File: config.mk
export PLATFORM = ihp-sg13g2
export DESIGN_NAME = multi_channel_alu
export DESIGN_NICKNAME = d
export VERILOG_FILES = /design/src/rtl/multi_channel_alu.sv
export SDC_FILE = /design/constraint.sdc
export NUM_CORES = 1
export LEC_CHECK = 0
export ABC_AREA = 1
export BUFFER_PORTS_ARGS = -buffer_cell sg13g2_buf_2
export CAP_MARGIN = 20
export CORE_MARGIN = 35
export CORE_UTILIZATION = 57
export CTS_CLUSTER_SIZE = 6
export DETAILED_ROUTE_END_ITERATION = 8
export PLACE_DENSITY = 0.85
export SLEW_MARGIN = 40
export SYNTH_ARGS = -nofsm -noshare
export SYNTH_HDL_FRONTEND = slang
export SYNTH_SLANG_ARGS = --single-unit
File: constraint.sdc
create_clock -name i_clk -period 5.3 [get_ports i_clk]
set_input_delay 0.53 -clock i_clk [delete_from_list [all_inputs] [get_ports i_clk]]
set_output_delay 0.53 -clock i_clk [all_outputs]
set_load 0.02 [all_outputs]
File: src/rtl/multi_channel_alu.sv
// Multi-channel add/sub/multiply/divide unit with a valid/ready handshake.
// Multiply and divide iterate one bit per clock; all channels run in lockstep.
module multi_channel_alu #(
  parameter int WIDTH    = 16,
  parameter int CHANNELS = 2
) (
  input  logic                           i_clk,
  input  logic                           i_rst,
  input  logic                           i_valid,
  output logic                           o_ready,
  input  logic [CHANNELS*WIDTH-1:0]      i_a,
  input  logic [CHANNELS*WIDTH-1:0]      i_b,
  input  logic [1:0]                     i_mode,
  input  logic                           i_main_mode,
  output logic [CHANNELS*2*WIDTH-1:0]    o_r,
  output logic                           o_valid,
  output logic [CHANNELS-1:0]            o_div0
);

  localparam int CW = $clog2(WIDTH);

  typedef enum logic [1:0] {IDLE, CALC, DONE} state_t;
  typedef enum logic [1:0] {OP_ADD, OP_SUB, OP_MUL, OP_DIV} op_t;

  state_t                        state_q, state_d;
  logic   [CW-1:0]               cnt_q;
  logic   [CHANNELS*WIDTH-1:0]   a_q, b_q;
  op_t                           mode_q;
  logic                          sgn_q;
  logic                          accept, calc_en, last;
  logic   [CHANNELS*2*WIDTH-1:0] r_d;
  logic   [CHANNELS-1:0]         div0_d;

  assign o_ready = (state_q == IDLE) && !i_rst;
  assign o_valid = (state_q == DONE);
  assign accept  = i_valid && o_ready;
  assign calc_en = (state_q == CALC);
  // Add/sub finish in a single CALC cycle; the iterative ops need WIDTH.
  assign last    = (mode_q == OP_ADD) || (mode_q == OP_SUB) || (cnt_q == CW'(WIDTH - 1));

  always_comb begin
    // NOTE: every combinational output gets a default first so no latch is inferred.
    state_d = state_q;
    case (state_q)
      IDLE:    if (accept) state_d = CALC;
      CALC:    if (last)   state_d = DONE;
      DONE:    state_d = IDLE;
      default: state_d = IDLE;
    endcase
  end

  always_ff @(posedge i_clk or posedge i_rst) begin
    if (i_rst) begin
      // NOTE: state uses non-blocking assignments so every register samples pre-edge values.
      state_q <= IDLE;
      cnt_q   <= '0;
      a_q     <= '0;
      b_q     <= '0;
      mode_q  <= OP_ADD;
      sgn_q   <= 1'b0;
      o_r     <= '0;
      o_div0  <= '0;
    end else begin
      state_q <= state_d;
      if (accept) begin
        a_q    <= i_a;
        b_q    <= i_b;
        mode_q <= op_t'(i_mode);
        sgn_q  <= i_main_mode;
        cnt_q  <= '0;
      end else if (calc_en) begin
        cnt_q <= cnt_q + CW'(1);
        if (last) begin
          o_r    <= r_d;
          o_div0 <= div0_d;
        end
      end
    end
  end

  for (genvar k = 0; k < CHANNELS; k++) begin : g_ch
    logic [WIDTH-1:0]   a_k, b_k, a_in, a_in_mag, b_mag;
    logic [WIDTH-1:0]   hi_q, lo_q, hi_d, lo_d, quot, rem;
    logic               a_neg, b_neg;
    logic [WIDTH:0]     sum, shifted, diff, ext_a, ext_b, addsub;
    logic [2*WIDTH-1:0] prod, res;
    logic               div0;

    assign a_k      = a_q[k*WIDTH +: WIDTH];
    assign b_k      = b_q[k*WIDTH +: WIDTH];
    assign a_neg    = sgn_q && a_k[WIDTH-1];
    assign b_neg    = sgn_q && b_k[WIDTH-1];
    assign b_mag    = b_neg ? -b_k : b_k;
    assign a_in     = i_a[k*WIDTH +: WIDTH];
    assign a_in_mag = (i_main_mode && a_in[WIDTH-1]) ? -a_in : a_in;

    // hi/lo hold {partial product, multiplier} or {remainder, dividend/quotient}.
    always_comb begin
      sum     = {1'b0, hi_q} + (lo_q[0] ? {1'b0, b_mag} : '0);
      shifted = {hi_q, lo_q[WIDTH-1]};
      diff    = shifted - {1'b0, b_mag};
      hi_d    = sum[WIDTH:1];
      lo_d    = {sum[0], lo_q[WIDTH-1:1]};
      if (mode_q == OP_DIV) begin
        if (shifted >= {1'b0, b_mag}) begin
          hi_d = diff[WIDTH-1:0];
          lo_d = {lo_q[WIDTH-2:0], 1'b1};
        end else begin
          hi_d = shifted[WIDTH-1:0];
          lo_d = {lo_q[WIDTH-2:0], 1'b0};
        end
      end

      prod = {hi_d, lo_d};
      if (a_neg ^ b_neg) prod = -prod;
      quot = (a_neg ^ b_neg) ? -lo_d : lo_d;
      rem  = a_neg ? -hi_d : hi_d;

      ext_a  = {a_neg, a_k};
      ext_b  = {b_neg, b_k};
      addsub = (mode_q == OP_SUB) ? ext_a - ext_b : ext_a + ext_b;

      div0 = 1'b0;
      case (mode_q)
        OP_MUL:  res = prod;
        OP_DIV: begin
          if (b_k == '0) begin
            res  = {a_k, {WIDTH{1'b1}}};
            div0 = 1'b1;
          end else begin
            res = {rem, quot};
          end
        end
        default: res = {{(WIDTH-1){sgn_q && addsub[WIDTH]}}, addsub};
      endcase
    end

    always_ff @(posedge i_clk or posedge i_rst) begin
      if (i_rst) begin
        // NOTE: datapath registers are reset too, so an aborted operation leaves no partial state.
        hi_q <= '0;
        lo_q <= '0;
      end else if (accept) begin
        hi_q <= '0;
        lo_q <= a_in_mag;
      end else if (calc_en) begin
        hi_q <= hi_d;
        lo_q <= lo_d;
      end
    end

    assign r_d[k*2*WIDTH +: 2*WIDTH] = res;
    assign div0_d[k]                 = div0;
  end

endmodule
==> results of run 1 <==
==> routing by layer <==
layer	part of all wire (%)	track usage, %	wire (um)	up-vias
Metal2	45	26.53	36500	8907
Metal1	-	-	-	9365
Metal3	45	17.58	36400	1225
Metal4	10	0.7718	8179	21
Metal5	0.21	0	171	-
==> worst reg2reg max path: cells and delay by family, from the launching register on <==
kind,cells,stage delay [ps]
buf+inv,8,1200
flops,1,320
simple gates,23,2440
compound gates,4,380
==> logic make-up after synthesis <==
group | share of synthesized area, %
xor+xnor | 5.226
mux | 0.3408
simple gates | 33.56
buf+inv | 11.95
flops | 31.13
compound gates | 17.78
==> layout make-up <==
type                    instances  area (um^2)  share of cell area, %
inverters                     378         2108                  6.067
clock buffers                  49         2027                  5.832
clock inverters                 1        5.443                0.01566
flip-flops and latches        203         9945                  28.62
multi-input cells            2020        18180                  52.32
repair buffers                308         2484                  7.148
==> worst max path at each step <==
stage / end / slack (ps) / depth (start not counted)
2_1_floorplan: a_q[0] / 1120 / 1
3_3_place_gp: o_r[62] / 1180 / 35
3_5_place_dp: o_r[62] / 980 / 35
4_1_cts: o_r[62] / 940 / 35
5_1_grt: o_r[62] / 400 / 35
6_report: o_r[62] / 820 / 35
==> per-stage QoR <==
| step | area [um^2] | instances | util, % | hold slack [ps] |
|---|---|---|---|---|
| 2_1_floorplan | 31940 | 2771 | - | 262.3 |
| 3_3_place_gp | 32720 | 2909 | 59.96 | 281.1 |
| 3_5_place_dp | 32720 | 2909 | 59.96 | 285.1 |
| 4_1_cts | 34750 | 2959 | 63.69 | 292.3 |
| 5_1_grt | 34750 | 2959 | 63.69 | 303.3 |
| 6_report | 34750 | 2959 | 63.69 | 286.6 |
==> cell usage after synthesis, drive strengths merged <==
library cell    n  area (um^2)
nand2         564         4253
inv           378         2108
nor2          373         2816
a21oi         251         2353
o21ai         225         2041
dfrbpq        203         9945
nand3         172         1560
buf           170         1709
xnor2          94         1364
a22oi          54        585.8
nor2b          52        479.0
nor3           50        504.4
nand2b         49        455.4
nand3b         32        406.4
a21o           31        395.5
a221oi         21        304.8
xor2           21        304.8
and2           14        127.0
nand4           8        87.09
mux2            6        108.9
and3            1        12.70
nor4            1        10.89
or2             1        9.072
==> registers in the layout, indices dropped and copies added, names as in the netlist <==
name,count
b_q,32
cnt_q,4
g_ch.lo_q,32
sgn_q,1
g_ch.hi_q,32
o_r,64
a_q,32
o_div0,2
mode_q,2
state_q,2
==> metrics, run 1 <==
status=finished, final reports clean; crit path launch type=register; crit share post-route=between 80% and 90%; max-fanout violation count=0; post-DR wirelength/cell=around 27 um; Max Clock Skew=12.67 ps; latest clock arrival within the worst-skew pair=roughly 310 ps; Final ANT Viol Nets=0; worst r2r dst=o_r[62]; post-cts sizing count=0; Synth Cell Area=around 32000 um^2; drc violations=0; CP peak stage delay=320 ps; RSZ-0062 raised after global routing=false; CP Capture Type=register; kind of critical path=reg2reg; final antenna diode count=0; commonest non-fill, non-tap cell in the layout=nand2_1; critical path arrival=between 4000 and 5000 ps; Post-Synthesis Cells=2771; Min-Delay Endpoint=g_ch[0].hi_q[11]; DIE WIDTH=a little over 300 um; GPL Wtd Cong=0.5459; Max-slew headroom=around 81%; Core Box Area=about 55000 um^2; # port buffers=137; Final Critical Period=4476 ps; via density per instance=6.596; R2R Path Start=sgn_q; Cell variety after synth=36; Overflow after GRT=0; # fillers=2890; Worst setup startpoint=sgn_q; highest clock rate=roughly 220 MHz; Min-Delay Startpoint=g_ch[0].hi_q[11]; Total Wirelength=between 80 and 90 mm; DP Worst Slack=a little under 1000 ps; vias=just under 20k; die area=94090 um^2; max cap viols=0; IO Count=~140; Post-layout nets=about 3k; initial antenna violation count=0; setup TNS=0 ps; Worst Reg2Reg Path Length in Cells=35; Clk pin slew, worst setup/hold paths=~20 ps; Num Clock Sinks=slightly above 200; cts hold-fix bufs=0; Pre-Repair DR Iteration Count=5; pin slew with the least headroom to its limit=472.7 ps; Final setup viols=0; Yosys warnings=1; starting density of the core=between 50% and 60%; H-tree Lvls=3; CTS Root Cell=buf_8; number of CTS-inserted buffers=between 40 and 50; n_taps=0; CP delay by family, top=simple AND/OR/NAND/NOR gates; syn_nets=approximately 2.8k; layout cell share with drive strength beyond 1=about a tenth; slowest library cell on the worst path=dfrbpq_1; hold path cells=2; post-synthesis sequential area ratio=slightly above 30%; Die Y=between 300 and 400 um; Max Slew Vio Count=0; crit-path most repeated cell=nand3_1; Setup WS post-layout=823.9 ps; Layout area overhead=8.787%; CTS tree=done; CTS Buffer Depth=3; HP Class=reg2reg; Crit Path Max Fanout=8; first-pass GRT wire length=roughly 120 mm; Synth Register Bits=203; Worst EP required=approximately 5500 ps; Post-Syn Area per Cell=around 12 um^2; largest net degree at the start of global routing=9; Cell Rows=61; Fin. Hold Viols=0; reg-to-reg setup timing slack=slightly above 800 ps; vias in the first global route=roughly 18k; most frequent cells in the layout=nand2_1, inv_1, nor2_1; Post-CTS Setup Bufs=0; First DRT Iteration DRCs=around 1.6k; Tot GR Track Use=between 10% and 20%; crit path buf inv count=8; dpl hpwl=around 66 mm
Power of run 1 is left out: the tool's default activity adds up to more than one toggle a clock period on the data nets, which glitch-free logic cannot reach.
==> inputs of run 2 (changes only) <==
==> constraint.sdc (replaced) <==
create_clock -name i_clk -period 4.16 [get_ports i_clk]
set_input_delay 0.416 -clock i_clk [delete_from_list [all_inputs] [get_ports i_clk]]
set_output_delay 0.416 -clock i_clk [all_outputs]
set_load 0.02 [all_outputs]
==> run 2 against run 1 <==
  * Cell count rose by 1.3%
  * Count of clock-buffer cells in the layout did not move
  * Non-clock buffer count rose by 39
  * Hold slack got worse by 10 ps
  * Maximum frequency rose by 14%
  * First-iteration DRC count rose by 11%
  * Wire length rose by 1.7%
  * Global-route usage rose by 0.14 points
  * Critical endpoint is now o_r[52]
  * Largest cell class unchanged
==> metrics, run 2 (synthesis gave the netlist of run 1 again) <==
HP Class=in2reg; Crit Path Max Fanout=5; CTS Buffer Depth=3; CP peak stage delay=roughly 270 ps; post-DR wirelength/cell=27.55 um; # port buffers=137; Max Slew Vio Count=0; Overflow after GRT=0; DIE WIDTH=just over 300 um; pin slew with the least headroom to its limit=~520 ps; WL Metal2=36.76 mm; slowest library cell on the worst path=dfrbpq_1; initial antenna violation count=0; final core utilization=64.32%; n_taps=0; starting density of the core=58.54%; highest clock rate=~250 MHz; Cells after DPL=2921; IO Count=about 140; max cap viols=0; commonest non-fill, non-tap cell in the layout=nand2_1; max-fanout violation count=0; critical path arrival=around 4100 ps; crit share post-route=94.63%; status=finished, final reports clean; crit path launch type=register; routed wl Metal4=9.202 mm; Final setup viols=0; CP delay by family, top=simple AND/OR/NAND/NOR gates; Cell Rows=61; Core Box Area=around 55000 um^2; Total Wirelength=82.60 mm; Final Critical Period=3937 ps; setup TNS=0 ps; Max-slew headroom=79.26%; first-pass GRT wire length=~130 mm; Hold Worst Slack=276.3 ps; GPL Wtd Cong=0.5518; via density per instance=between 6 and 7; largest net degree at the start of global routing=9; routed wire length on Metal3=roughly 36 mm; crit path buf inv count=6; Clk pin slew, worst setup/hold paths=~30 ps; H-tree Lvls=3; crit-path most repeated cell=nor2_2; Fin. Hold Viols=0; vias in the first global route=18.31k; final antenna diode count=0; latest clock arrival within the worst-skew pair=approximately 310 ps; Post-layout nets=approximately 3.1k; Num Clock Sinks=slightly above 200; Post-Layout Cell Count=about 3k; Metal4 GRT Util=1.028%; vias=19.76k; Layout area overhead=9.866%; kind of critical path=reg2reg; grt Metal3 use=between 15 and 20%; drc violations=0; Worst EP required=between 4000 and 5000 ps; GR Metal2 Demand/Resource=26.74%; number of CTS-inserted buffers=43; Tot GR Track Use=between 10% and 20%; CTS Root Cell=buf_8; most frequent cells in the layout=nand2_1, inv_1, nor2_1; CTS tree=done; GRT Max-Usage Layer=Metal2; Biggest register=o_r; layout cell share with drive strength beyond 1=10.67%; Final ANT Viol Nets=0; Pre-Repair DR Iteration Count=5; dpl hpwl=about 67 mm; CP Capture Type=register; Die Y=slightly above 300 um; die area=94090 um^2; First DRT Iteration DRCs=1809; number of flip-flops in the largest register=64; Max Clock Skew=just over 8 ps; cts hold-fix bufs=0
-- run 2: cell count changes in the layout (fill, tap and decap cells not counted), sizes merged --
cell | previous run | this run
buf | 357 | 396
-- run 2: what timing repair did --
item                       CTS  global route
resized for setup            0            10
setup endpoints to repair    0            31
setup buffers                0            27
-- run 2: cell type report --
class | count | area, um^2
clock buffer | 49 | 2027
clock inverter | 1 | 5.443
fill | 2882 | 19470
inverter | 378 | 2108
multi-input combinational | 2020 | 18200
sequential | 203 | 9947
timing repair buffer | 347 | 2812
-- run 2: worst paths after layout --
path	endpoint	depth (start not counted)	startpoint	slack, ps
worst max-delay path	o_r[52]	34	b_q[17]	220
worst min-delay path	g_ch[0].lo_q[4]	2	i_a[4]	280
worst max register to register	o_r[52]	34	b_q[17]	220
worst min register to register	g_ch[0].hi_q[12]	2	g_ch[0].hi_q[12]	290
max in group asynchronous	o_r[26]	6	i_rst	2550
min in group asynchronous	g_ch[0].lo_q[3]	2	i_rst	520
-- run 2: layer usage --
layer | vias up | share of wire, %
Metal1 | 9461 | -
Metal2 | 8964 | 44
Metal3 | 1310 | 44
Metal4 | 29 | 11
Metal5 | - | 0.34
-- run 2: metrics by stage --
step	area (um^2)	worst slack (ps)
floorplan	31940	95.52
global placement	32830	400.1
detailed placement	32830	128.1
CTS	34860	118.0
global route	35100	-53.90
finish	35100	223.3
Power of run 2 is left out for the same reason.
==> inputs of run 3 (changes only) <==
--- a/config.mk
+++ b/config.mk
@@ -8,11 +8,14 @@
 export ABC_AREA = 1
 export BUFFER_PORTS_ARGS = -buffer_cell sg13g2_buf_2
 export CAP_MARGIN = 20
+export CELL_PAD_IN_SITES_DETAIL_PLACEMENT = 0
+export CELL_PAD_IN_SITES_GLOBAL_PLACEMENT = 2
 export CORE_MARGIN = 35
-export CORE_UTILIZATION = 57
+export CORE_UTILIZATION = 38
 export CTS_CLUSTER_SIZE = 6
 export DETAILED_ROUTE_END_ITERATION = 8
-export PLACE_DENSITY = 0.85
+export PLACE_DENSITY = 0.92
+export SKIP_LAST_GASP = 1
 export SLEW_MARGIN = 40
 export SYNTH_ARGS = -nofsm -noshare
 export SYNTH_HDL_FRONTEND = slang
==> run 3 against run 2 <==
  * Hold slack better by 17 ps
  * Wire length up 4.1%
  * Register-to-register slack better by 70 ps
  * Highest routed layer unchanged
  * Critical path type unchanged
  * Sequential share of layout area shrank 0.22 points
  * Worst setup slack gained 74 ps
==> metrics, run 3 (synthesis gave the netlist of run 1 again) <==
# port buffers=between 100 and 150; Worst EP required=roughly 4300 ps; Clk pin slew, worst setup/hold paths=20 ps; Post-DP Area=about 33000 um^2; via density per instance=about 6; Final Critical Period=approximately 3900 ps; routed wl Metal4=~1.8 mm; DIE WIDTH=359.9 um; die area=about 130000 um^2; largest net degree at the start of global routing=9; Max Slew Vio Count=0; CP peak stage delay=240 ps; Core Box Area=approximately 82000 um^2; Total Wirelength=between 80 and 90 mm; CP delay by family, top=simple AND/OR/NAND/NOR gates; routed wire length on Metal3=approximately 46 mm; highest clock rate=~260 MHz; crit share post-route=between 90 and 100%; dpl hpwl=71.26 mm; crit path buf inv count=6; latest clock arrival within the worst-skew pair=between 200 and 300 ps; CTS Buffer Depth=3; Max Clock Skew=between 8 and 9 ps; Layout area overhead=10.73%; initial antenna violation count=0; First DRT Iteration DRCs=809; most frequent cells in the layout=nand2_1, inv_1, nor2_1; commonest non-fill, non-tap cell in the layout=nand2_1; Num Clock Sinks=~200; CP Capture Type=register; max-fanout violation count=0; final antenna diode count=0; H-tree Lvls=3; Crit Path Max Fanout=7; Final setup viols=0; HP Class=reg2reg; GPL Wtd Cong=0.5207; critical path arrival=4010 ps; Max-slew headroom=76.68%; CTS tree=done; drc violations=0; Fin. Hold Viols=0; cts hold-fix bufs=0; n_taps=0; Cell Rows=75; setup TNS=0 ps; CTS Root Cell=buf_16; number of CTS-inserted buffers=43; Post-layout nets=slightly above 3k; Die Y=around 360 um; post-DR wirelength/cell=28.61 um; kind of critical path=reg2reg; Biggest register=o_r; WL Metal2=roughly 38 mm; Pre-Repair DR Iteration Count=5; first-pass GRT wire length=roughly 130 mm; crit path launch type=register; Final ANT Viol Nets=0; max cap viols=0; slowest library cell on the worst path=nor3_2; vias in the first global route=about 18k; Overflow after GRT=0; pin slew with the least headroom to its limit=slightly below 600 ps; vias=18.29k; Final Cell Area=~35000 um^2; IO Count=about 140; number of flip-flops in the largest register=64; Tot GR Track Use=approximately 8.5%; layout cell share with drive strength beyond 1=roughly 11%; starting density of the core=between 30 and 40%; status=finished, final reports clean
run 3: cell types whose count changed in the layout (fill, tap and decap cells not counted):
cell | before | now
nor3_1 | 43 | 41
nand2_2 | 44 | 45
buf_2 | 144 | 143
buf_4 | 0 | 3
buf_16 | 40 | 49
buf_1 | 201 | 208
buf_8 | 11 | 1
nor3_2 | 7 | 9
nand2_1 | 520 | 519
run 3: stage by stage:
stage               util (%)  setup slack [ps]  instances  hold WS [ps]
floorplan                  -             95.52       2771         262.3
global placement       40.06             233.0       2930         274.4
detailed placement     40.06             134.8       2930         283.3
CTS                    42.78             120.3       2980         272.9
global route           43.11            -7.813       3006         279.4
finish                 43.11             297.2       3006         293.3
run 3: worst reg2reg max path, delay by kind of cell, from the launching register on:
kind,cells,stage delay (ps)
flip-flops,1,230
buffers and inverters,6,540
AO/OA/AOI/OAI,2,190
AND/OR/NAND/NOR,24,2550
XOR/XNOR,2,220
run 3: path summary, 6_finish.rpt:
kind                                       start               end  slack (ps)  cells past startpoint
min in group asynchronous                  i_rst   g_ch[1].hi_q[2]         630                      3
worst min-delay path            g_ch[0].hi_q[12]  g_ch[0].hi_q[12]         290                      2
worst max-delay path                     b_q[17]           o_r[54]         300                     34
max in group asynchronous                  i_rst            b_q[7]        2620                      6
worst min register to register  g_ch[0].hi_q[12]  g_ch[0].hi_q[12]         290                      2
worst max register to register           b_q[17]           o_r[54]         300                     34
run 3: metal layers:
layer / part of all wire [%] / GRT usage, %
Metal4: 2.1 / 0.009783
Metal2: 44 / 17.15
Metal3: 53 / 16.64
Metal5: 0.14 / 0
run 3: area by class of cell:
type / count / area [um^2]
Fill cell: 5383 / 46680
Multi-Input combinational cell: 2020 / 18210
Sequential cell: 203 / 9947
Timing Repair Buffer: 355 / 2874
Clock buffer: 49 / 2223
Inverter: 378 / 2108
Clock inverter: 1 / 5.443
run 3: timing repair:
action / in CTS / in global routing
endpoints found under the hold margin: 0 / 0
setup endpoints to repair: 0 / 33
resized for setup: 0 / 11
setup buffers: 0 / 26
Power of run 3 is left out for the same reason.
